Note: the PDK is modified. The flow below ran on ASAP7 with modified .lib files, in which the cells' delays, pin capacitances and power were randomly rescaled. The results are therefore not those of the original ASAP7. The other PDK files (.lef, .gds, wire RC) are unchanged.

## src/rtl/spram_fifo_ctrl.sv

```systemverilog
// FIFO controller driving an external single-port RAM with a
// registered output word; each RAM cycle is either a read or a write.
module spram_fifo_ctrl #(
    parameter int DATA_WIDTH = 8,
    parameter int FIFO_DEPTH = 16,
    parameter int ADDR_WIDTH = $clog2(FIFO_DEPTH)
) (
    input  logic                  clk,
    input  logic                  rst_n,
    input  logic                  flush,
    input  logic                  push_valid,
    output logic                  push_ready,
    input  logic [DATA_WIDTH-1:0] push_data,
    output logic                  pop_valid,
    input  logic                  pop_ready,
    output logic [DATA_WIDTH-1:0] pop_data,
    output logic [ADDR_WIDTH:0]   count,
    output logic                  ram_we,
    output logic [ADDR_WIDTH-1:0] ram_addr,
    output logic [DATA_WIDTH-1:0] ram_din,
    input  logic [DATA_WIDTH-1:0] ram_dout
);

    localparam int CW = ADDR_WIDTH + 1;
    localparam logic [ADDR_WIDTH-1:0] PTR_ONE = 1;
    localparam logic [CW-1:0] CNT_ONE = 1;
    localparam logic [CW-1:0] CNT_FULL = CW'(FIFO_DEPTH);

    typedef enum logic [1:0] {
        OP_IDLE,
        OP_READ,
        OP_WRITE
    } op_e;

    logic [ADDR_WIDTH-1:0] wr_ptr_q, wr_ptr_d;
    logic [ADDR_WIDTH-1:0] rd_ptr_q, rd_ptr_d;
    logic [CW-1:0]         ram_cnt_q, ram_cnt_d;
    logic                  rd_pend_q, rd_pend_d;
    logic                  out_valid_q, out_valid_d;
    logic [DATA_WIDTH-1:0] pop_data_q, pop_data_d;

    logic pop_fire;
    logic push_fire;
    logic rd_issue;
    op_e  op;

    always_comb begin
        pop_fire   = out_valid_q && pop_ready;
        rd_issue   = !flush && !rd_pend_q && (ram_cnt_q != '0)
                     && (!out_valid_q || pop_fire);
        // rst_n gating keeps the producer stalled while reset is held
        push_ready = rst_n && !flush && !rd_issue && (ram_cnt_q != CNT_FULL);
        push_fire  = push_valid && push_ready;

        if (rd_issue) begin
            op = OP_READ;
        end else if (push_fire) begin
            op = OP_WRITE;
        end else begin
            op = OP_IDLE;
        end
    end

    always_comb begin
        wr_ptr_d    = wr_ptr_q;
        rd_ptr_d    = rd_ptr_q;
        ram_cnt_d   = ram_cnt_q;
        rd_pend_d   = rd_issue;
        out_valid_d = out_valid_q;
        pop_data_d  = pop_data_q;

        unique case (op)
            OP_READ: begin
                rd_ptr_d  = rd_ptr_q + PTR_ONE;
                ram_cnt_d = ram_cnt_q - CNT_ONE;
            end
            OP_WRITE: begin
                wr_ptr_d  = wr_ptr_q + PTR_ONE;
                ram_cnt_d = ram_cnt_q + CNT_ONE;
            end
            default: begin
            end
        endcase

        if (rd_pend_q && !flush) begin
            pop_data_d  = ram_dout;
            out_valid_d = 1'b1;
        end else if (pop_fire) begin
            out_valid_d = 1'b0;
        end

        // flush drops contents but leaves the last presented word visible
        if (flush) begin
            wr_ptr_d    = '0;
            rd_ptr_d    = '0;
            ram_cnt_d   = '0;
            rd_pend_d   = 1'b0;
            out_valid_d = 1'b0;
        end
    end

    always_ff @(posedge clk or negedge rst_n) begin
        if (!rst_n) begin
            wr_ptr_q    <= '0;
            rd_ptr_q    <= '0;
            ram_cnt_q   <= '0;
            rd_pend_q   <= 1'b0;
            out_valid_q <= 1'b0;
            pop_data_q  <= '0;
        end else begin
            wr_ptr_q    <= wr_ptr_d;
            rd_ptr_q    <= rd_ptr_d;
            ram_cnt_q   <= ram_cnt_d;
            rd_pend_q   <= rd_pend_d;
            out_valid_q <= out_valid_d;
            pop_data_q  <= pop_data_d;
        end
    end

    assign ram_we    = (op == OP_WRITE);
    assign ram_addr  = (op == OP_WRITE) ? wr_ptr_q : rd_ptr_q;
    assign ram_din   = push_data;
    assign pop_valid = out_valid_q;
    assign pop_data  = pop_data_q;
    assign count     = ram_cnt_q + CW'(rd_pend_q) + CW'(out_valid_q);

endmodule

```

## config.mk

```make
export PLATFORM = asap7
export DESIGN_NAME = spram_fifo_ctrl
export DESIGN_NICKNAME = d
export VERILOG_FILES = /design/src/rtl/spram_fifo_ctrl.sv
export SDC_FILE = /design/constraint.sdc
export NUM_CORES = 1
export LEC_CHECK = 0
export ABC_CLOCK_PERIOD_IN_PS = 605
export BUFFER_PORTS_ARGS = -buffer_cell BUFx4_ASAP7_75t_R
export CORE_ASPECT_RATIO = 0.8
export CORE_MARGIN = 2
export CORE_UTILIZATION = 45
export CORNER = WC
export CTS_CLUSTER_SIZE = 8
export DETAILED_ROUTE_END_ITERATION = 7
export PLACE_DENSITY_LB_ADDON = 0.25
export SKIP_LAST_GASP = 1
export SLEW_MARGIN = 20
export SYNTH_ARGS = -nofsm -noshare
export SYNTH_HDL_FRONTEND = slang
export SYNTH_SLANG_ARGS = --single-unit
export WC_NLDM_LIB_FILES = /design/modified/asap7sc7p5t_AO_RVT_SS_nldm_211120.lib /design/modified/asap7sc7p5t_INVBUF_RVT_SS_nldm_220122.lib /design/modified/asap7sc7p5t_OA_RVT_SS_nldm_211120.lib /design/modified/asap7sc7p5t_SIMPLE_RVT_SS_nldm_211120.lib /design/modified/asap7sc7p5t_SEQ_RVT_SS_nldm_220123.lib
```

## constraint.sdc

```tcl
# times in ps, capacitances in fF
create_clock -name clk -period 605 [get_ports clk]
set_input_delay 151.25 -clock clk [delete_from_list [all_inputs] [get_ports clk]]
set_output_delay 151.25 -clock clk [all_outputs]
set_load 1 [all_outputs]
```

## asap7_excerpts/config.mk

```make
# From asap7/config.mk (excerpt)
# The design's config.mk overrides what is set with ?=.
export DONT_USE_CELLS          = *x1p*_ASAP7* *xp*_ASAP7*
export DONT_USE_CELLS          += SDF* ICG*
export MIN_ROUTING_LAYER       ?= M2
export MIN_CLK_ROUTING_LAYER   ?= M4
export MAX_ROUTING_LAYER       ?= M7
```

## asap7_excerpts/tech.lef

```lef
# From asap7/lef/asap7_tech_1x_201209.lef (excerpt)
LAYER M1
  TYPE ROUTING ;
  DIRECTION VERTICAL ;
  PITCH 0.036 ;
  WIDTH 0.018 ;
END M1
LAYER M2
  TYPE ROUTING ;
  DIRECTION HORIZONTAL ;
  WIDTH 0.018 ;
  PITCH 0.045 0.036 ;
END M2
LAYER M3
  TYPE ROUTING ;
  DIRECTION VERTICAL ;
  PITCH 0.036 ;
  WIDTH 0.018 ;
END M3
LAYER M4
  TYPE ROUTING ;
  DIRECTION HORIZONTAL ;
  PITCH 0.048 ;
  WIDTH 0.024 ;
END M4
LAYER M5
  TYPE ROUTING ;
  DIRECTION VERTICAL ;
  PITCH 0.048 ;
  WIDTH 0.024 ;
END M5
LAYER M6
  TYPE ROUTING ;
  DIRECTION HORIZONTAL ;
  PITCH 0.064 ;
  WIDTH 0.032 ;
END M6
LAYER M7
  TYPE ROUTING ;
  DIRECTION VERTICAL ;
  PITCH 0.064 ;
  WIDTH 0.032 ;
  TYPE ROUTING ;
  DIRECTION VERTICAL ;
END M7
# From asap7/lef/asap7sc7p5t_28_R_1x_220121a.lef (excerpt)
SITE asap7sc7p5t
  CLASS CORE ;
  SIZE 0.054 BY 0.270 ;
END asap7sc7p5t
```

## asap7_excerpts/setRC.tcl

```tcl
# From asap7/setRC.tcl (excerpt)
# Resistance in kohm and capacitance in fF, per um of wire. Final timing uses extracted values instead.
set_layer_rc -layer M2 -resistance 4.62311E-02 -capacitance 1.84542E-01
set_layer_rc -layer M3 -resistance 3.63251E-02 -capacitance 1.53955E-01
set_layer_rc -layer M4 -resistance 2.03083E-02 -capacitance 1.89434E-01
set_layer_rc -layer M5 -resistance 1.93005E-02 -capacitance 1.71593E-01
set_layer_rc -layer M6 -resistance 1.18619E-02 -capacitance 1.76146E-01
set_layer_rc -layer M7 -resistance 1.25311E-02 -capacitance 1.47030E-01
set_wire_rc -signal -resistance 3.23151E-02 -capacitance 1.73323E-01
set_wire_rc -clock -resistance 5.13971E-02 -capacitance 1.44549E-01
```

## asap7_excerpts/modified/cells.lib

```liberty
/* Modified .lib (not the original ASAP7 values) */
/* An excerpt, not the whole library; the values are the modified ones that the flow read. Cells:
   for some kinds of gate, the type with the most total area after synthesis (run 1). It also covers
   part of the worst setup path after layout (run 1). Delay tables are given for some arcs of that
   path, cut to the rows and columns near its slews and loads. Of an arc's conditions, only those
   that set its delay on the path are kept. Further tables are examples, with their first few index
   points only. All files have the units and conditions of the first. Everything else is left out.
   */
/* /design/modified/asap7sc7p5t_AO_RVT_SS_nldm_211120.lib (modified) */
library (asap7sc7p5t_AO_RVT_SS_nldm_211120) {
  delay_model : table_lookup;
  capacitive_load_unit (1,ff);
  leakage_power_unit : "1pW";
  time_unit : "1ps";
  voltage_unit : "1V";
  nom_voltage : 0.63;
  lu_table_template (delay_template_7x7_x1) {
    variable_1 : input_net_transition;
    variable_2 : total_output_net_capacitance;
  }
  cell (AO21x1_ASAP7_75t_R) {
    area : 0.08748;
    leakage_power () {
      value : 3462.39;
    }
    pin (Y) {
      direction : output;
      function : "(A1 * A2) + (B)";
      max_capacitance : 46.08;
      timing () {
        related_pin : "A1";
        timing_sense : positive_unate;
        timing_type : combinational;
        cell_rise (delay_template_7x7_x1) {
          index_1 ("5, 10, 20");
          index_2 ("0.72, 1.44");
          values ( \
            "21.8321, 26.4778", \
            "22.9493, 27.5977", \
            "25.1101, 29.7282" \
          );
        }
      }
    }
    pin (A1) {
      direction : input;
      capacitance : 0.401315;
    }
    pin (A2) {
      direction : input;
      capacitance : 0.412037;
    }
    pin (B) {
      direction : input;
      capacitance : 0.41273;
    }
  }
}
/* /design/modified/asap7sc7p5t_INVBUF_RVT_SS_nldm_220122.lib (modified) */
library (asap7sc7p5t_INVBUF_RVT_SS_nldm_211120) {
  lu_table_template (delay_template_7x7_x1) {
    variable_1 : input_net_transition;
    variable_2 : total_output_net_capacitance;
  }
  power_lut_template (power_template_7x7_x1) {
    variable_1 : input_transition_time;
    variable_2 : total_output_net_capacitance;
  }
  cell (BUFx2_ASAP7_75t_R) {
    area : 0.0729;
    leakage_power () {
      value : 3092.88;
    }
    pin (Y) {
      direction : output;
      function : "A";
      max_capacitance : 92.16;
      internal_power () {
        related_pin : "A";
        rise_power (power_template_7x7_x1) {
          index_1 ("5, 10, 20");
          index_2 ("1.44, 2.88, 5.76");
          values ( \
            "0.117763, 0.123127, 0.127325", \
            "0.116135, 0.121319, 0.125562", \
            "0.112553, 0.116946, 0.121425" \
          );
        }
      }
    }
    pin (A) {
      direction : input;
      capacitance : 0.46598;
    }
  }
  cell (BUFx6f_ASAP7_75t_R) {
    area : 0.1458;
    pin (Y) {
      direction : output;
      function : "A";
      max_capacitance : 184.32;
      timing () {
        related_pin : "A";
        timing_sense : positive_unate;
        timing_type : combinational;
        cell_fall (delay_template_7x7_x1) {
          index_1 ("20, 40, 80");
          index_2 ("2.88, 5.76, 11.52");
          values ( \
            "37.1626, 41.5283, 48.8111", \
            "46.0386, 50.4341, 57.6787", \
            "59.1087, 63.8347, 71.5117" \
          );
        }
      }
    }
    pin (A) {
      direction : input;
      capacitance : 1.0297;
    }
  }
  cell (INVx1_ASAP7_75t_R) {
    area : 0.04374;
    leakage_power () {
      value : 1067.81;
    }
    pin (Y) {
      direction : output;
      function : "!A";
      max_capacitance : 46.08;
    }
    pin (A) {
      direction : input;
      capacitance : 0.549828;
    }
  }
  cell (INVx2_ASAP7_75t_R) {
    area : 0.05832;
    pin (Y) {
      direction : output;
      function : "!A";
      max_capacitance : 92.16;
      timing () {
        related_pin : "A";
        timing_sense : negative_unate;
        timing_type : combinational;
        cell_rise (delay_template_7x7_x1) {
          index_1 ("40, 80, 160");
          index_2 ("1.44, 2.88");
          values ( \
            "17.9576, 24.4803", \
            "23.7231, 32.7598", \
            "31.0528, 43.3519" \
          );
        }
      }
    }
    pin (A) {
      direction : input;
      capacitance : 1.05389;
    }
  }
}
/* /design/modified/asap7sc7p5t_OA_RVT_SS_nldm_211120.lib (modified) */
library (asap7sc7p5t_OA_RVT_SS_nldm_211120) {
  lu_table_template (delay_template_7x7_x1) {
    variable_1 : input_net_transition;
    variable_2 : total_output_net_capacitance;
  }
  cell (OAI21x1_ASAP7_75t_R) {
    area : 0.11664;
    leakage_power () {
      value : 2157.41;
    }
    pin (Y) {
      direction : output;
      function : "(!A1 * !A2) + (!B)";
      max_capacitance : 46.08;
      timing () {
        related_pin : "A1";
        timing_sense : negative_unate;
        timing_type : combinational;
        cell_rise (delay_template_7x7_x1) {
          index_1 ("5, 10, 20");
          index_2 ("0.72, 1.44, 2.88");
          values ( \
            "17.6812, 23.1523, 33.9266", \
            "19.3318, 24.777, 35.6287", \
            "22.8716, 28.3305, 39.2021" \
          );
        }
      }
    }
    pin (A1) {
      direction : input;
      capacitance : 0.740333;
    }
    pin (A2) {
      direction : input;
      capacitance : 0.629544;
    }
    pin (B) {
      direction : input;
      capacitance : 0.840643;
    }
  }
}
/* /design/modified/asap7sc7p5t_SIMPLE_RVT_SS_nldm_211120.lib (modified) */
library (asap7sc7p5t_SIMPLE_RVT_SS_nldm_211120) {
  lu_table_template (delay_template_7x7_x1) {
    variable_1 : input_net_transition;
    variable_2 : total_output_net_capacitance;
  }
  power_lut_template (power_template_7x7_x1) {
    variable_1 : input_transition_time;
    variable_2 : total_output_net_capacitance;
  }
  cell (AND2x2_ASAP7_75t_R) {
    area : 0.08748;
    leakage_power () {
      value : 4516.92;
    }
    pin (Y) {
      direction : output;
      function : "(A * B)";
      max_capacitance : 92.16;
      timing () {
        related_pin : "A";
        timing_sense : positive_unate;
        timing_type : combinational;
        cell_rise (delay_template_7x7_x1) {
          index_1 ("5, 10, 20");
          index_2 ("1.44, 2.88, 5.76");
          values ( \
            "26.3484, 31.6315, 40.9367", \
            "27.6761, 32.9567, 42.2684", \
            "30.1154, 35.3794, 44.6883" \
          );
        }
      }
    }
    pin (A) {
      direction : input;
      capacitance : 0.416171;
    }
    pin (B) {
      direction : input;
      capacitance : 0.456061;
    }
  }
  cell (FAx1_ASAP7_75t_R) {
    area : 0.20412;
    leakage_power () {
      value : 3621.33;
    }
    pin (CON) {
      direction : output;
      function : "(!A * !B) + (!A * !CI) + (!B * !CI)";
      max_capacitance : 46.08;
      timing () {
        related_pin : "CI";
        timing_sense : negative_unate;
        timing_type : combinational;
        when : "(A * !B)";
        cell_fall (delay_template_7x7_x1) {
          index_1 ("20, 40");
          index_2 ("0.72, 1.44, 2.88");
          values ( \
            "21.3979, 26.9754, 38.0711", \
            "27.2447, 32.9023, 43.74" \
          );
        }
      }
    }
    pin (SN) {
      direction : output;
      function : "(A * B * !CI) + (A * !B * CI) + (!A * B * CI) + (!A * !B * !CI)";
      max_capacitance : 46.08;
    }
    pin (A) {
      direction : input;
      capacitance : 1.31151;
    }
    pin (B) {
      direction : input;
      capacitance : 1.43502;
    }
    pin (CI) {
      direction : input;
      capacitance : 1.08896;
    }
  }
  cell (NAND2x1_ASAP7_75t_R) {
    area : 0.08748;
    leakage_power () {
      value : 1417.66;
    }
    pin (Y) {
      direction : output;
      function : "(!A) + (!B)";
      max_capacitance : 46.08;
      timing () {
        related_pin : "A";
        timing_sense : negative_unate;
        timing_type : combinational;
        cell_rise (delay_template_7x7_x1) {
          index_1 ("5, 10");
          index_2 ("0.72, 1.44");
          values ( \
            "15.2472, 20.0818", \
            "16.9219, 21.7981" \
          );
        }
      }
    }
    pin (A) {
      direction : input;
      capacitance : 0.82316;
    }
    pin (B) {
      direction : input;
      capacitance : 0.822755;
    }
  }
  cell (NOR2x1_ASAP7_75t_R) {
    area : 0.08748;
    leakage_power () {
      value : 3029.67;
    }
    pin (Y) {
      direction : output;
      function : "(!A * !B)";
      max_capacitance : 46.08;
      timing () {
        related_pin : "A";
        timing_sense : negative_unate;
        timing_type : combinational;
        cell_rise (delay_template_7x7_x1) {
          index_1 ("40, 80");
          index_2 ("0.72, 1.44");
          values ( \
            "28.9844, 36.2811", \
            "34.9131, 44.1718" \
          );
        }
      }
      internal_power () {
        related_pin : "B";
        rise_power (power_template_7x7_x1) {
          index_1 ("5, 10");
          index_2 ("0.72, 1.44, 2.88");
          values ( \
            "0.168319, 0.170769, 0.172114", \
            "0.163806, 0.166745, 0.169203" \
          );
        }
      }
    }
    pin (A) {
      direction : input;
      capacitance : 0.874391;
    }
    pin (B) {
      direction : input;
      capacitance : 0.888758;
    }
  }
  cell (OR3x1_ASAP7_75t_R) {
    area : 0.08748;
    leakage_power () {
      value : 1406.04;
    }
    pin (Y) {
      direction : output;
      function : "(A) + (B) + (C)";
      max_capacitance : 46.08;
      timing () {
        related_pin : "B";
        timing_sense : positive_unate;
        timing_type : combinational;
        cell_fall (delay_template_7x7_x1) {
          index_1 ("20, 40");
          index_2 ("1.44, 2.88");
          values ( \
            "80.2889, 94.4634", \
            "87.145, 101.259" \
          );
        }
      }
    }
    pin (A) {
      direction : input;
      capacitance : 0.560163;
    }
    pin (B) {
      direction : input;
      capacitance : 0.521121;
    }
    pin (C) {
      direction : input;
      capacitance : 0.521652;
    }
  }
  cell (TIEHIx1_ASAP7_75t_R) {
    area : 0.04374;
    leakage_power () {
      value : 1.95234;
    }
    pin (H) {
      direction : output;
      function : "1";
    }
  }
  cell (XNOR2x2_ASAP7_75t_R) {
    area : 0.16038;
    pin (Y) {
      direction : output;
      function : "(A * B) + (!A * !B)";
      max_capacitance : 92.16;
      timing () {
        related_pin : "B";
        timing_sense : negative_unate;
        timing_type : combinational;
        when : "!A";
        cell_fall (delay_template_7x7_x1) {
          index_1 ("20, 40");
          index_2 ("1.44, 2.88");
          values ( \
            "69.3799, 76.3214", \
            "76.0931, 83.046" \
          );
        }
      }
    }
    pin (A) {
      direction : input;
      capacitance : 0.80295;
    }
    pin (B) {
      direction : input;
      capacitance : 0.764324;
    }
  }
  cell (XOR2x2_ASAP7_75t_R) {
    area : 0.16038;
    leakage_power () {
      value : 4937.3;
    }
    pin (Y) {
      direction : output;
      function : "(A * !B) + (!A * B)";
      max_capacitance : 92.16;
    }
    pin (A) {
      direction : input;
      capacitance : 0.754057;
    }
    pin (B) {
      direction : input;
      capacitance : 0.802029;
    }
  }
}
/* /design/modified/asap7sc7p5t_SEQ_RVT_SS_nldm_220123.lib (modified) */
library (asap7sc7p5t_SEQ_RVT_SS_nldm_220123) {
  lu_table_template (delay_template_7x7) {
    variable_1 : input_net_transition;
    variable_2 : total_output_net_capacitance;
  }
  power_lut_template (passive_power_template_7x1) {
    variable_1 : input_transition_time;
  }
  cell (DFFASRHQNx1_ASAP7_75t_R) {
    area : 0.37908;
    leakage_power () {
      value : 5966.54;
    }
    pin (QN) {
      direction : output;
      function : "IQN";
      max_capacitance : 46.08;
      timing () {
        related_pin : "CLK";
        timing_sense : non_unate;
        timing_type : rising_edge;
        cell_fall (delay_template_7x7) {
          index_1 ("20, 40, 80");
          index_2 ("1.44, 2.88");
          values ( \
            "83.8021, 96.301", \
            "89.8779, 102.385", \
            "99.6037, 112.112" \
          );
        }
      }
    }
    pin (CLK) {
      direction : input;
      capacitance : 0.368885;
      internal_power () {
        when : "(!D * !RESETN * !SETN * !QN)";
        rise_power (passive_power_template_7x1) {
          index_1 ("5, 10");
          values ( \
            "0.280194, 0.278119" \
          );
        }
      }
    }
    pin (D) {
      direction : input;
      capacitance : 0.448639;
    }
    pin (RESETN) {
      direction : input;
      capacitance : 0.598421;
    }
    pin (SETN) {
      direction : input;
      capacitance : 0.872448;
    }
    ff (IQN,IQNN) {
      clear : "!SETN";
      clocked_on : "CLK";
      next_state : "!D";
      preset : "!RESETN";
    }
  }
}
```

The following results are with the modified .lib, not the original.
# Yosys cells after proc, flatten, opt, wreduce, memory -nomap -nowiden
# Cells that the tools add are included.
[classes] reduce_logical=19 add_sub_neg=6 n_mux=13 eq_ne=3
[op_table] cell="$mux 4" count=5
[op_table] cell="$add 5x1->5" count=2
[op_table] cell="$pmux 5 s2" count=1
[op_table] cell="$logic_and 1x1->1" count=9
[op_table] cell="$add 4x1->4 const B" count=2
[op_table] cell="$reduce_bool 3->1" count=2
[op_table] cell="$add 5x1->5 const B" count=1
[op_table] cell="$mux 5" count=1
[op_table] cell="$ne 5x5->1 const B" count=1
[op_table] cell="$reduce_bool 5->1" count=1
[op_table] cell="$sub 5x1->5 const B" count=1
[op_table] cell="$logic_not 1->1" count=4
[op_table] cell="$mux 1" count=4
[op_table] cell="$mux 2" count=2
[op_table] cell="$reduce_bool 2->1" count=2
[op_table] cell="$eq 2x1->1 const B" count=1
[op_table] cell="$eq 2x2->1 const B" count=1
[op_table] cell="$logic_or 1x1->1" count=1
[word_totals] inputBits=21 word_cells=47 ff_bits=23

# Logic depth before layout (Yosys ltp)
# Gate-level depths: netlist (run 1).
[logic_depth] depth_word=13 mapped_depth=13

# Worst setup path before layout (run 1)
# Ideal clock, no wire load.
[synth_path] path_kind="input -> register" from="input pop_ready" to="register ram_cnt_q[3]" slack_ps=-57.4 cell_stages=12 t_required_ps=575.1 arrival_time_ps=632.5 cell_sequence="OAI21x1 OR2x6 NAND3x2 INVx3 BUFx12f FAx1 INVx1 FAx1 AND4x1 OA21x2 OA21x2 BUFx2"
[synth_via] elab_chain_cells=12 elab_cells_between_ends=14 cone_classes="2 x eq/ne; 4 x mux; 8 x reduce/logical"
[synth_lines] element="start: declaration" line_no="15" rtl="input logic pop_ready,"
[synth_lines] element="$logic_and 1x1->1 *" line_no="48" rtl="pop_fire = out_valid_q && pop_ready;"
[synth_lines] element="$logic_or 1x1->1 *" line_no="50" rtl="&& (!out_valid_q || pop_fire);"
[synth_lines] element="$logic_and 1x1->1 *" line_no="50"
[synth_lines] element="$logic_not 1->1" line_no="52" rtl="push_ready = rst_n && !flush && !rd_issue && (ram_cnt_q != CNT_FULL);"
[synth_lines] element="$logic_and 1x1->1 (2 in series)" line_no="52"
[synth_lines] element="$logic_and 1x1->1" line_no="53" rtl="push_fire = push_valid && push_ready;"
[synth_lines] element="$mux 2" line_no="57" rtl="end else if (push_fire) begin"
[synth_lines] element="$mux 2 *" line_no="55" rtl="if (rd_issue) begin"
[synth_lines] element="$eq 2x2->1 *"
[synth_lines] element="named net ram_we" line_no="18" rtl="output logic ram_we,"
[synth_lines] element="$pmux 5 s2" line_no="72" rtl="unique case (op)"
[synth_lines] element="$mux 5" line_no="93" rtl="if (flush) begin"
[synth_lines] element="end signal: assignment" line_no="113" rtl="ram_cnt_q <= ram_cnt_d;"
[synth_lines] element="end: declaration" line_no="37" rtl="logic [CW-1:0] ram_cnt_q, ram_cnt_d;"
# Mark *: on every way through the listed nets, which the timed path passes. The rest lies on a longest branch.
# A chain may end at the register's enable or synchronous reset.

# Final worst setup path (run 1)
[layout_path] from="register ram_cnt_q[0]" to="output count[4]"
[layout_via] elab_chain_cells=2
[layout_lines] element="$add 5x1->5 (2 in series)" line_no="125" rtl="assign count = ram_cnt_q + CW'(rd_pend_q) + CW'(out_valid_q);"
[layout_lines] element="end: declaration" line_no="17" rtl="output logic [ADDR_WIDTH:0] count,"
# No other way between the ends.

# Cells and area after synthesis (run 1), for the excerpt's cell types
[synth_cells_by_type] cell_type="DFFASRHQNx1" count=23 area_um2=8.719
[synth_cells_by_type] cell_type="BUFx2" count=22 area_um2=1.604
[synth_cells_by_type] cell_type="NOR2x1" count=13 area_um2=1.137
[synth_cells_by_type] cell_type="AO21x1" count=10 area_um2=0.875
[synth_cells_by_type] cell_type="INVx1" count=19 area_um2=0.831
[synth_cells_by_type] cell_type="OAI21x1" count=6 area_um2=0.700
[synth_cells_by_type] cell_type="AND2x2" count=7 area_um2=0.612
[synth_cells_by_type] cell_type="FAx1" count=3 area_um2=0.612
[synth_cells_by_type] cell_type="NAND2x1" count=6 area_um2=0.525
[synth_cells_by_type] cell_type="OR3x1" count=6 area_um2=0.525
[synth_cells_by_type] cell_type="XOR2x2" count=3 area_um2=0.481
[synth_cells_by_type] cell_type="XNOR2x2" count=1 area_um2=0.160
[synth_cells_by_type] cell_type="BUFx6f" count=1 area_um2=0.146
[synth_cells_by_type] cell_type="TIEHIx1" count=1 area_um2=0.044
[synth_cells_by_type] cell_type="other types (17)" count=36 area_um2=4.272
[synth_cells_by_type] cell_type="total" count=157 area_um2=21.243

# Cell delays on the worst setup path of the routed design (run 1)
# Loads are pin plus wire capacitance. Wire resistance can move a delay away from a plain table lookup.
[layout_launch] path_kind="register -> output" launch_clk_at_ps=92.2
[layout_path_arcs] cell_type="DFFASRHQNx1" pins="CLK->QN" edges="rise->fall" input_wire_delay_ps=0.0 input_slew_ps=73.4 fanout=2 load_cap_fF=2.18 cell_delay_ps=104.4 out_arrival_ps=196.5
[layout_path_arcs] cell_type="INVx2" pins="A->Y" edges="fall->rise" input_wire_delay_ps=0.1 input_slew_ps=47.1 fanout=2 load_cap_fF=2.47 cell_delay_ps=23.8 out_arrival_ps=220.5
[layout_path_arcs] cell_type="FAx1" pins="CI->CON" edges="rise->fall" input_wire_delay_ps=0.4 input_slew_ps=28.5 fanout=2 load_cap_fF=1.43 cell_delay_ps=29.4 out_arrival_ps=250.3
[layout_path_arcs] cell_type="OR3x1" pins="B->Y" edges="fall->fall" input_wire_delay_ps=0.1 input_slew_ps=39.7 fanout=3 load_cap_fF=2.14 cell_delay_ps=93.9 out_arrival_ps=344.3
[layout_path_arcs] cell_type="NOR2x1" pins="A->Y" edges="fall->rise" input_wire_delay_ps=0.1 input_slew_ps=53.6 fanout=1 load_cap_fF=0.80 cell_delay_ps=31.9 out_arrival_ps=376.2
[layout_path_arcs] cell_type="XNOR2x2" pins="B->Y" edges="rise->fall" input_wire_delay_ps=0.1 input_slew_ps=33.4 fanout=1 load_cap_fF=1.05 cell_delay_ps=72.0 out_arrival_ps=448.3
[layout_path_arcs] cell_type="BUFx6f" pins="A->Y" edges="fall->fall" input_wire_delay_ps=0.1 input_slew_ps=21.0 fanout=1 load_cap_fF=1.16 cell_delay_ps=35.0 out_arrival_ps=483.4
[layout_path_end] arrival_time_ps=483.5 t_required_ps=453.7 slack_ps=-29.7

The following results are with the modified .lib, not the original.
==> results of run 1 <==
-- metal layers --
| layer | vias up | routed length [µm] | share of wire | global-route usage |
|---|---|---|---|---|
| M4 | 38 | 37 | 0.086 | 0.01861 |
| M2 | 814 | 160 | 0.37 | 0.09285 |
| M3 | 88 | 197 | 0.46 | 0.08404 |
| M7 | - | 0 | 0 | 0 |
| M5 | 0 | 32 | 0.075 | 0.02074 |
| M1 | 572 | - | - | - |
| M6 | 0 | 0 | 0 | 0 |
-- worst max-delay path, stage by stage, from the launching register on --
cell         delay [ps]
DFFASRHQNx1         104
INVx2                24
FAx1                 29
OR3x1                94
NOR2x1               32
XNOR2x2              72
BUFx6f               35
-- state kept, by name, summed over array words and instances, names as in the netlist --
| register | count |
|---|---|
| wr_ptr_q | 4 |
| pop_valid | 1 |
| ram_cnt_q | 5 |
| rd_pend_q | 1 |
| pop_data | 8 |
| rd_ptr_q | 4 |
-- how the worst max path moves through the flow --
| stage | from | to | depth (start not counted) |
|---|---|---|---|
| 3_3_place_gp | pop_ready | rd_ptr_q[3]$_DFFE_PN0P_ | 7 |
| 2_1_floorplan | pop_ready | ram_cnt_q[3]$_DFFE_PN0P_ | 12 |
| 6_report | ram_cnt_q[0]$_DFFE_PN0P_ | count[4] | 6 |
| 5_1_grt | ram_cnt_q[0]$_DFFE_PN0P_ | count[4] | 6 |
| 4_1_cts | ram_cnt_q[0]$_DFFE_PN0P_ | count[4] | 6 |
| 3_5_place_dp | pop_ready | ram_cnt_q[3]$_DFFE_PN0P_ | 11 |
-- layout by cell type (no fill, tap or decap), types with 5 or more instances in the layout --
cell type / synthesis / routed
BUFx4: 0 / 24
NOR2x1: 13 / 13
NAND2x1: 6 / 6
BUFx3: 0 / 22
OAI21x1: 6 / 6
AO21x1: 10 / 10
AND3x1: 6 / 6
AOI21x1: 7 / 7
INVx1: 19 / 17
TIEHIx1: 1 / 23
DFFASRHQNx1: 23 / 23
AND2x4: 1 / 5
BUFx6f: 1 / 9
OR3x1: 6 / 6
-- per-stage QoR --
step | power (W) | utilization | instance area [µm²] | setup slack [ps]
2_1_floorplan | 0.0001561 | - | 22.21 | -57.36
3_3_place_gp | 0.0001837 | 0.5696 | 25.76 | 11.10
3_5_place_dp | 0.0001856 | 0.5696 | 25.76 | 5.654
4_1_cts | 0.0002145 | 0.6109 | 27.63 | -31.60
5_1_grt | 0.0002272 | 0.6199 | 28.04 | -48.67
6_report | 0.0002179 | 0.6199 | 28.04 | -29.74
-- Yosys cell counts --
| cell type | instances |
|---|---|
| AND2x2 | 7 |
| AND2x4 | 1 |
| AND3x1 | 6 |
| AND4x1 | 3 |
| AND4x2 | 1 |
| AND5x1 | 1 |
| AO21x1 | 10 |
| AOI21x1 | 7 |
| BUFx12f | 1 |
| BUFx2 | 22 |
| BUFx4f | 1 |
| BUFx6f | 1 |
| DFFASRHQNx1 | 23 |
| FAx1 | 3 |
| INVx1 | 19 |
| INVx3 | 1 |
| NAND2x1 | 6 |
| NAND3x1 | 1 |
| NAND3x2 | 1 |
| NOR2x1 | 13 |
| NOR3x1 | 1 |
| OA21x2 | 4 |
| OAI21x1 | 6 |
| OR2x2 | 1 |
| OR2x6 | 1 |
| OR3x1 | 6 |
| OR3x2 | 1 |
| OR4x1 | 4 |
| TIEHIx1 | 1 |
| XNOR2x2 | 1 |
| XOR2x2 | 3 |
-- kinds of logic (layout without fill, tap and decap cells) --
family          count (synthesis)  in the layout  share of synthesized area
fa+ha+maj                       3              3                    0.02883
buf+inv                        45             81                     0.1428
xor+xnor                        4              4                    0.03020
simple gates                   54             54                     0.2539
flops                          23             23                     0.4104
compound gates                 27             27                     0.1318
other cells                     1             23                   0.002059
-- cell type report --
| class | count | area (µm²) |
|---|---|---|
| Fill cell | 236 | 17.19 |
| Multi-Input combinational cell | 88 | 9.681 |
| Sequential cell | 23 | 8.719 |
| Timing Repair Buffer | 57 | 5.919 |
| Tap cell | 44 | 1.283 |
| Tie cell | 23 | 1.006 |
| Inverter | 20 | 0.9477 |
| Clock buffer | 4 | 0.4811 |
-- power groups by stage --
| stage | clock network (W) | registers, W | logic, W |
|---|---|---|---|
| finish | 0.0000195 | 0.0000705 | 0.000128 |
| global route | 0.0000206 | 0.0000714 | 0.000135 |
| CTS | 0.0000197 | 0.0000704 | 0.000124 |
| detailed placement | 0 | 0.0000726 | 0.000113 |
| global placement | 0 | 0.0000721 | 0.000112 |
| floorplan | 0 | 0.0000714 | 0.0000847 |
-- repair_timing --
| item | 4_1_cts | 5_1_grt |
|---|---|---|
| setup buffers | 9 | 1 |
| pin swaps | 6 | 6 |
| resized for setup | 19 | 7 |
| endpoints found under the setup margin | 9 | 9 |
==> results.md, run 1 <==
* Outcome: finished with violations
* Failing checks: negative setup slack
* Fmax at 1575 MHz
* CP Launch Type: register
* Vias in the first global route at 1,405
* Count of different cell masters after synthesis at 31
* Yosys top cell area share at 0.4104
* WL/cell at approximately 1.7 µm
* Fin cells at 259
* Worst skew pair latency at 94 ps
* Final WL at 428 µm
* Htree depth at 1
* Yosys warns at 1
* Vias at 1,512
* Total global-route track usage at 0.04407
* Slew HR at 0.5898
* Final count of pins violating max slew at 0
* Synth Cell Area at 21.24 µm²
* Fin Hold WS at 76.30 ps
* Worst Hold Launch: wr_ptr_q[2]$_DFFE_PN0P_
* #FFs+latches synth at 23
* R2R Path Start: ram_cnt_q[0]$_DFFE_PN0P_
* Area leader, netlist: DFFASRHQNx1
* Post-DR vias/cell at 5.838
* DRT Pass-1 Iters at 4
* Worst Hold Class: reg2reg
* Setup crit end kind: primary output
* Chip height at 10.15 µm
* Sequential area share after synthesis at 0.4104
* Nets at 240
* Setup violators final at 6
* TritonCTS Sinks at 23
* Placed Cells at 243
* Worst Skew at 9.672 ps
* Period utilization at 1.049
* Worst Path Max Fanout at 3
* Int Power at 0.0001457 W
* Combinational Power Share at 0.587
* WP data arrival at 483 ps
* Die area at 118.5 µm²
* FF-to-FF End: ram_cnt_q[3]$_DFFE_PN0P_
* Clk root buf: BUFx2
* Final hold violation count at 0
* Die Wd at 11.68 µm
* Sequential Power Share at 0.324
* Setup CP Type: reg2out
* Pin count of the biggest net entering global routing at 26
* Avg Cell Area, Syn at 0.1353 µm²
* Io pins at 49
* Share of cells above drive strength 1 at 0.3953
* Initial Utilization at 0.4697
* Clock-pin slew on the worst setup and hold paths at 73 ps
* Power density cells at around 7800 nW/µm²
* Leading cell types by total area after synthesis: DFFASRHQNx1 (41%), BUFx2 (7.5%), NOR2x1 (5.4%), AO21x1 (4.1%), INVx1 (3.9%)
* Drc violations at 0
* Core area at 45.23 µm²
* Crit path time final at roughly 630 ps
* Hold path endpoint: wr_ptr_q[2]$_DFFE_PN0P_
* Port Buffers at 32
* Final HPWL DP at 343.2 µm
* ANT cells at 0
* Area grow syn2layout at 31.98%
* Post-CTS Hold Buffers at 0
* Crit path required time at 454 ps
* Clock buffer depth at 2
* R2R cell count at 12
* Number of DRC markers in iteration 0 at 14
* Clock group share of total power at 0.089
* Num CTS Buffers at 3
* R2R setup slack at 15 ps
* Least-Margin Pin Slew at between 100 and 150 ps
* Peak supply drop at 2973 µV
* Max-cap violations at 0
* WHS Path Cells at 1
* Routed Antenna Nets at 0
* CTS tree: done
* Placement Rows at 22
* Post-Route Setup TNS at -128.1 ps
* Worst Slack Setup Final at -29.74 ps
* NetSw at 0.00007166 W
* Total grt overflow at 0
* Sw frac at 0.3288
* RD Place Congestion at roughly 0.58
* First-pass GRT wire length at 689 µm
* Lkg Pwr at 571.2 nW
* Syn Inst Count at 157
* Unrepaired setup endpoints after global routing: true
(Power assumes the default switching activity.)
==> run 2, diff against run 1 <==
Settings changed: SETUP_SLACK_MARGIN from default to 40.0.
The following results are with the modified .lib, not the original.
==> results.md, run 2 (synthesized netlist as in run 1, its figures left out) <==
* Highest metal layer with signal wires: M5
* Most frequent cells in the layout: DFFASRHQNx1 (23), TIEHIx1 (23), BUFx4 (22)
* Port Buffers at 32 (unchanged)
* Number of DRC markers in iteration 0 at 24 (+10)
* Final WL at 421 µm (-1.6%)
* RD Place Congestion at 0.5785 (unchanged)
* Num CTS Buffers at 3 (unchanged)
* Drc violations at 0 (unchanged)
* Placement Rows at 22 (unchanged)
* Pin count of the biggest net entering global routing at 26 (unchanged)
* TritonCTS Sinks at 23 (unchanged)
* Failing checks: negative setup slack
* Least-Margin Pin Slew at 133.0 ps (+1.749 ps)
* Final HPWL DP at 343.2 µm (unchanged)
* Setup CP Type: reg2out
* Peak supply drop at 3264 µV (+9.8%)
* Clock buffer depth at 2 (unchanged)
* Worst Slack Setup Final at -27.98 ps (+1.760 ps)
* Initial Utilization at 0.4697 (unchanged)
* Fmax at 1580 MHz (+0.28%)
* Routed Antenna Nets at 0 (unchanged)
* CTS tree: done
* Clk root buf: BUFx2
* Routed wire length on M4 at 34 µm (-8.1%)
* Area grow syn2layout at 32.81%
* Max-cap violations at 0 (unchanged)
* Vias at 1,468 (-2.9%)
* Htree depth at 1 (unchanged)
* Die Wd at 11.68 µm (unchanged)
* Core area at 45.23 µm² (unchanged)
* Worst Path Max Fanout at 3 (unchanged)
* Io pins at 49 (unchanged)
* Clock-pin slew on the worst setup and hold paths at 73 ps (about the same)
* Die area at 118.5 µm² (unchanged)
* Worst Skew at 9.314 ps (-0.3582 ps)
* M2 WL at 160 µm (unchanged)
* Share of cells above drive strength 1 at 0.3953 (unchanged)
* Final hold violation count at 0 (unchanged)
* DRT Pass-1 Iters at 3 (-1)
* Nets at 240 (unchanged)
* Total grt overflow at 0 (unchanged)
* Post-DR vias/cell at 5.668 (-2.9%)
* WP data arrival at 482 ps (-2 ps)
* Power density cells at 7735 nW/µm² (-0.49%)
* Worst skew pair latency at 93 ps (about the same)
* Lkg Pwr at 585.8 nW (+2.6%)
* Final Util at 0.6238 (+0.003868)
* Setup violators final at 6 (unchanged)
* Slew HR at 0.5843 (-0.005466)
* CP Launch Type: register
* Period utilization at 1.046 (-0.002909)
* Unrepaired setup endpoints after global routing: true
* Post-CTS Hold Buffers at 0 (unchanged)
* Crit path time final at 633.0 ps (-1.760 ps)
* Chip height at 10.15 µm (unchanged)
* CP Buf/Inv Count at 2 (unchanged)
* Total global-route track usage at 0.04371 (-0.0003578)
* Placed Cells at 243 (unchanged)
* First-pass GRT wire length at 685 µm (-0.58%)
* Crit path largest cell delay at 104 ps (about the same)
* WL/cell at 1.625 µm (-1.6%)
* Outcome: finished with violations
* Post-Route Setup TNS at -132.7 ps (-4.587 ps)
* Crit path required time at 454 ps (about the same)
* Setup crit end kind: primary output
* Family with the most delay on the worst path: simple AND/OR/NAND/NOR gates
* Final count of pins violating max slew at 0 (unchanged)
* Fin cells at 259 (unchanged)
* CP max stage cell: DFFASRHQNx1
* ANT cells at 0 (unchanged)
* Critical Path, Cell by Cell: INVx2 > FAx1 > OR3x1 > NOR2x1 > XNOR2x2 > BUFx6f
* Vias in the first global route at 1,398 (-0.50%)
* WL M3 at 193 µm (-2.0%)
* Max reg flops at 8 (unchanged)
* Worst Hold Class: reg2reg
run 2: cell count changes in the layout (fill, tap and decap cells not counted):
cell    previous run  this run
BUFx3             22        21
BUFx4             24        22
BUFx4f             2         1
BUFx6f             9        13
run 2: stage by stage:
step	setup WS, ps	total power, W	hold WS, ps	instance area (µm²)
after global routing	-47.56	0.0002278	81.01	28.21
final	-27.98	0.0002182	76.30	28.21
after global placement	11.10	0.0001837	74.84	25.76
after CTS	-31.60	0.0002151	77.03	27.69
after detailed placement	5.654	0.0001856	75.46	25.76
after floorplan	-57.36	0.0001561	70.74	22.21
run 2: final timing paths:
kind                       slack [ps]                startpoint                  endpoint  cells after the start
max in group asynchronous         448                     rst_n   wr_ptr_q[2]$_DFFE_PN0P_                      2
max reg2reg                        18  ram_cnt_q[0]$_DFFE_PN0P_  ram_cnt_q[3]$_DFFE_PN0P_                     12
min reg2reg                        76   wr_ptr_q[2]$_DFFE_PN0P_   wr_ptr_q[2]$_DFFE_PN0P_                      1
max                               -28  ram_cnt_q[0]$_DFFE_PN0P_                  count[4]                      6
min in group asynchronous         114                     rst_n   rd_ptr_q[0]$_DFFE_PN0P_                      2
min                                76   wr_ptr_q[2]$_DFFE_PN0P_   wr_ptr_q[2]$_DFFE_PN0P_                      1
run 2: power breakdown:
group / internal [W] / switching (W) / total [W]
combinational: 0.0000763 / 0.0000515 / 0.000128
sequential: 0.0000607 / 0.00000974 / 0.0000705
clock: 0.00000918 / 0.0000102 / 0.0000193
run 2: cell type report:
cell class,count,area (µm²)
timing repair buffer,57,6.094
tie,23,1.006
inverter,20,0.9477
multi-input combinational,88,9.681
sequential,23,8.719
fill,230,17.01
clock buffer,4,0.4811
tap,44,1.283
run 2: metal layers:
layer | vias to the layer above | track usage
M7 | - | 0
M6 | 0 | 0
M5 | 0 | 0.02074
M4 | 35 | 0.01861
M3 | 71 | 0.08298
M2 | 790 | 0.09225
M1 | 572 | -
run 2: what timing repair did:
action,in CTS,in global routing
pin swaps,6,10
setup endpoints to repair,9,12
resized for setup,22,10
setup buffers,9,1
==> run 3, diff against run 2 <==
Settings changed: ABC_CLOCK_PERIOD_IN_PS 605 to default, PLACE_DENSITY from default to 0.74, PLACE_DENSITY_LB_ADDON 0.25 to default.
The following results are with the modified .lib, not the original.
==> results.md, run 3 (synthesized netlist as in run 1, its figures left out) <==
* Final count of pins violating max slew at 0 (unchanged)
* Sw frac at 0.3359 (+0.008660)
* Nets at 237 (-1.3%)
* Clk root buf: BUFx2
* Die Wd at 11.68 µm (unchanged)
* Final Util at 0.6096 (-0.01418)
* Clock-pin slew on the worst setup and hold paths at 72 ps (-2 ps)
* ANT cells at 0 (unchanged)
* Io pins at 49 (unchanged)
* R2R setup slack at 4 ps (-14 ps)
* Post-CTS Hold Buffers at 0 (unchanged)
* Post-DR vias/cell at 5.781 (+2.0%)
* Crit path required time at 454 ps (about the same)
* Worst Path Max Fanout at 6 (+3)
* Total global-route track usage at 0.04449 (+0.0007778)
* CTS tree: done
* R2R cell count at 12 (unchanged)
* Peak supply drop at 2733 µV (-16%)
* Drc violations at 0 (unchanged)
* TritonCTS Sinks at 23 (unchanged)
* DRT Pass-1 Iters at 4 (+1)
* R2R Path Start: ram_cnt_q[0]$_DFFE_PN0P_
* Lkg Pwr at 561.0 nW (-4.2%)
* Worst skew pair latency at 90 ps (-3 ps)
* Area of the multi-input gates at 9.564 µm² (-1.2%)
* Number of DRC markers in iteration 0 at 46 (+92%)
* Worst Skew at 8.917 ps (-0.3966 ps)
* Final HPWL DP at 340 µm (-0.93%)
* First-pass GRT wire length at 680 µm (-0.73%)
* Least-Margin Pin Slew at 129.6 ps (-3.376 ps)
* Placement Rows at 22 (unchanged)
* Clock buffer depth at 2 (unchanged)
* Htree depth at 1 (unchanged)
* Power density cells at 7545 nW/µm² (-2.4%)
* WP data arrival at 481 ps (about the same)
* NetSw at 0.00006989 W (-2.1%)
* Pre-CTS WS at 3.945 ps (-1.709 ps)
* Initial Utilization at 0.4697 (unchanged)
* Pin count of the biggest net entering global routing at 26 (unchanged)
* Port Buffers at 32 (unchanged)
* Max-cap violations at 0 (unchanged)
* Final hold violation count at 0 (unchanged)
* Fin Hold WS at 76.83 ps (+0.5252 ps)
* CP max stage cell: DFFASRHQNx1
* CP most frequent cell: BUFx6f
* Int Power at 0.0001376 W (-5.9%)
* Post-Route Setup TNS at -166.2 ps (-33.55 ps)
* Num CTS Buffers at 3 (unchanged)
* RD Place Congestion at 0.5471 (-5.4%)
* Sequential Power Share at 0.342 (+0.019)
* Area grow syn2layout at 29.79%
* CP Launch Type: register
* CP Buf/Inv Count at 3 (+1)
* Routed Antenna Nets at 0 (unchanged)
* Placed Cells at 241 (-0.82%)
* Share of cells above drive strength 1 at 0.3821 (-0.01327)
* Crit path time final at 632.0 ps (-0.9317 ps)
* Fmax at 1582 MHz (+0.15%)
* Unrepaired setup endpoints after global routing: true
* Failing checks: negative setup slack
* Chip height at 10.15 µm (unchanged)
* Hold path endpoint: wr_ptr_q[2]$_DFFE_PN0P_
* Seq. cell area at 8.719 µm² (unchanged)
* WP depth at 8 (+2)
* Setup crit end kind: primary output
* Critical Path, Cell by Cell: BUFx6f > AND4x2 > OR2x6 > NAND3x2 > INVx3 > AND2x2 > AOI21x1 > BUFx6f
* WL/cell at 1.680 µm (+3.3%)
* Worst Hold Class: reg2reg
* Worst Hold Launch: wr_ptr_q[2]$_DFFE_PN0P_
* FF-to-FF End: ram_cnt_q[3]$_DFFE_PN0P_
* Max reg flops at 8 (unchanged)
* Vias at 1,480 (+0.82%)
* Period utilization at 1.045 (-0.001540)
* WHS Path Cells at 1 (unchanged)
* Clock group share of total power at 0.064 (-0.025)
* Most frequent cells in the layout: DFFASRHQNx1 (23), TIEHIx1 (23), BUFx4 (22)
* Vias in the first global route at 1,410 (+0.86%)
* Final WL at 430 µm (+2.1%)
* Outcome: finished with violations
* Filler Cells Inserted at 246 (+7.0%)
* Crit path largest cell delay at 106 ps (+2 ps)
* Setup violators final at 7 (+1)
* Fin cells at 256 (-1.2%)
* Worst Slack Setup Final at -27.04 ps (+0.9317 ps)
* Die area at 118.5 µm² (unchanged)
* Family with the most delay on the worst path: simple AND/OR/NAND/NOR gates
* Total grt overflow at 0 (unchanged)
* Setup CP Type: reg2out
* Core area at 45.23 µm² (unchanged)
* Combinational Power Share at 0.594 (+0.006)
* Slew HR at 0.5949 (+0.01055)
[run 3: changes by cell type in the layout (fill, tap and decap cells not counted), sizes merged]
cell  before  now
INV       20   21
BUF       61   57
[run 3: area by class of cell]
| class | instances | area share |
|---|---|---|
| Timing Repair Buffer | 54 | 0.2105 |
| Multi-Input combinational cell | 88 | 0.3469 |
| Clock inverter | 1 | 0.002115 |
| Sequential cell | 23 | 0.3162 |
| Clock buffer | 3 | 0.007932 |
| Tap cell | 44 | 0.04654 |
| Inverter | 20 | 0.03332 |
| Tie cell | 23 | 0.03649 |
[run 3: per-layer routing]
metal  global-route usage  share of wire  wire (µm)
M2                0.08476           0.32        138
M5                0.01753          0.079         34
M6              0.0005168              0          0
M3                0.09305           0.49        209
M7                      0              0          0
M4                0.02132           0.11         47
[run 3: per-stage QoR]
stage	cell area, µm²	power [W]
finish	27.57	0.0002080
global route	27.57	0.0002176
CTS	27.15	0.0002060
detailed placement	25.59	0.0001838
global placement	25.59	0.0001820
floorplan	22.21	0.0001561
[run 3: worst max-delay path by stage]
stage | startpoint | endpoint | slack [ps]
after floorplan | pop_ready | ram_cnt_q[3]$_DFFE_PN0P_ | -57
after global placement | pop_ready | ram_addr[0] | 12
after detailed placement | pop_ready | ram_cnt_q[3]$_DFFE_PN0P_ | 4
after CTS | ram_cnt_q[0]$_DFFE_PN0P_ | ram_addr[2] | -33
after global routing | ram_cnt_q[0]$_DFFE_PN0P_ | count[3] | -49
final | ram_cnt_q[0]$_DFFE_PN0P_ | ram_addr[2] | -27
[run 3: power groups by stage]
stage          clock network [W]  registers, W   logic, W
2_1_floorplan                  0     0.0000714  0.0000847
3_3_place_gp                   0     0.0000720   0.000110
3_5_place_dp                   0     0.0000724   0.000111
4_1_cts                0.0000140     0.0000711   0.000121
5_1_grt                0.0000152     0.0000721   0.000130
6_report               0.0000133     0.0000712   0.000124
[run 3: what timing repair did]
action | CTS | global route
pin swaps | 5 | 4
gates cloned | 0 | 0
setup buffers | 7 | 2
endpoints found under the setup margin | 9 | 12
gates resized for setup | 25 | 3
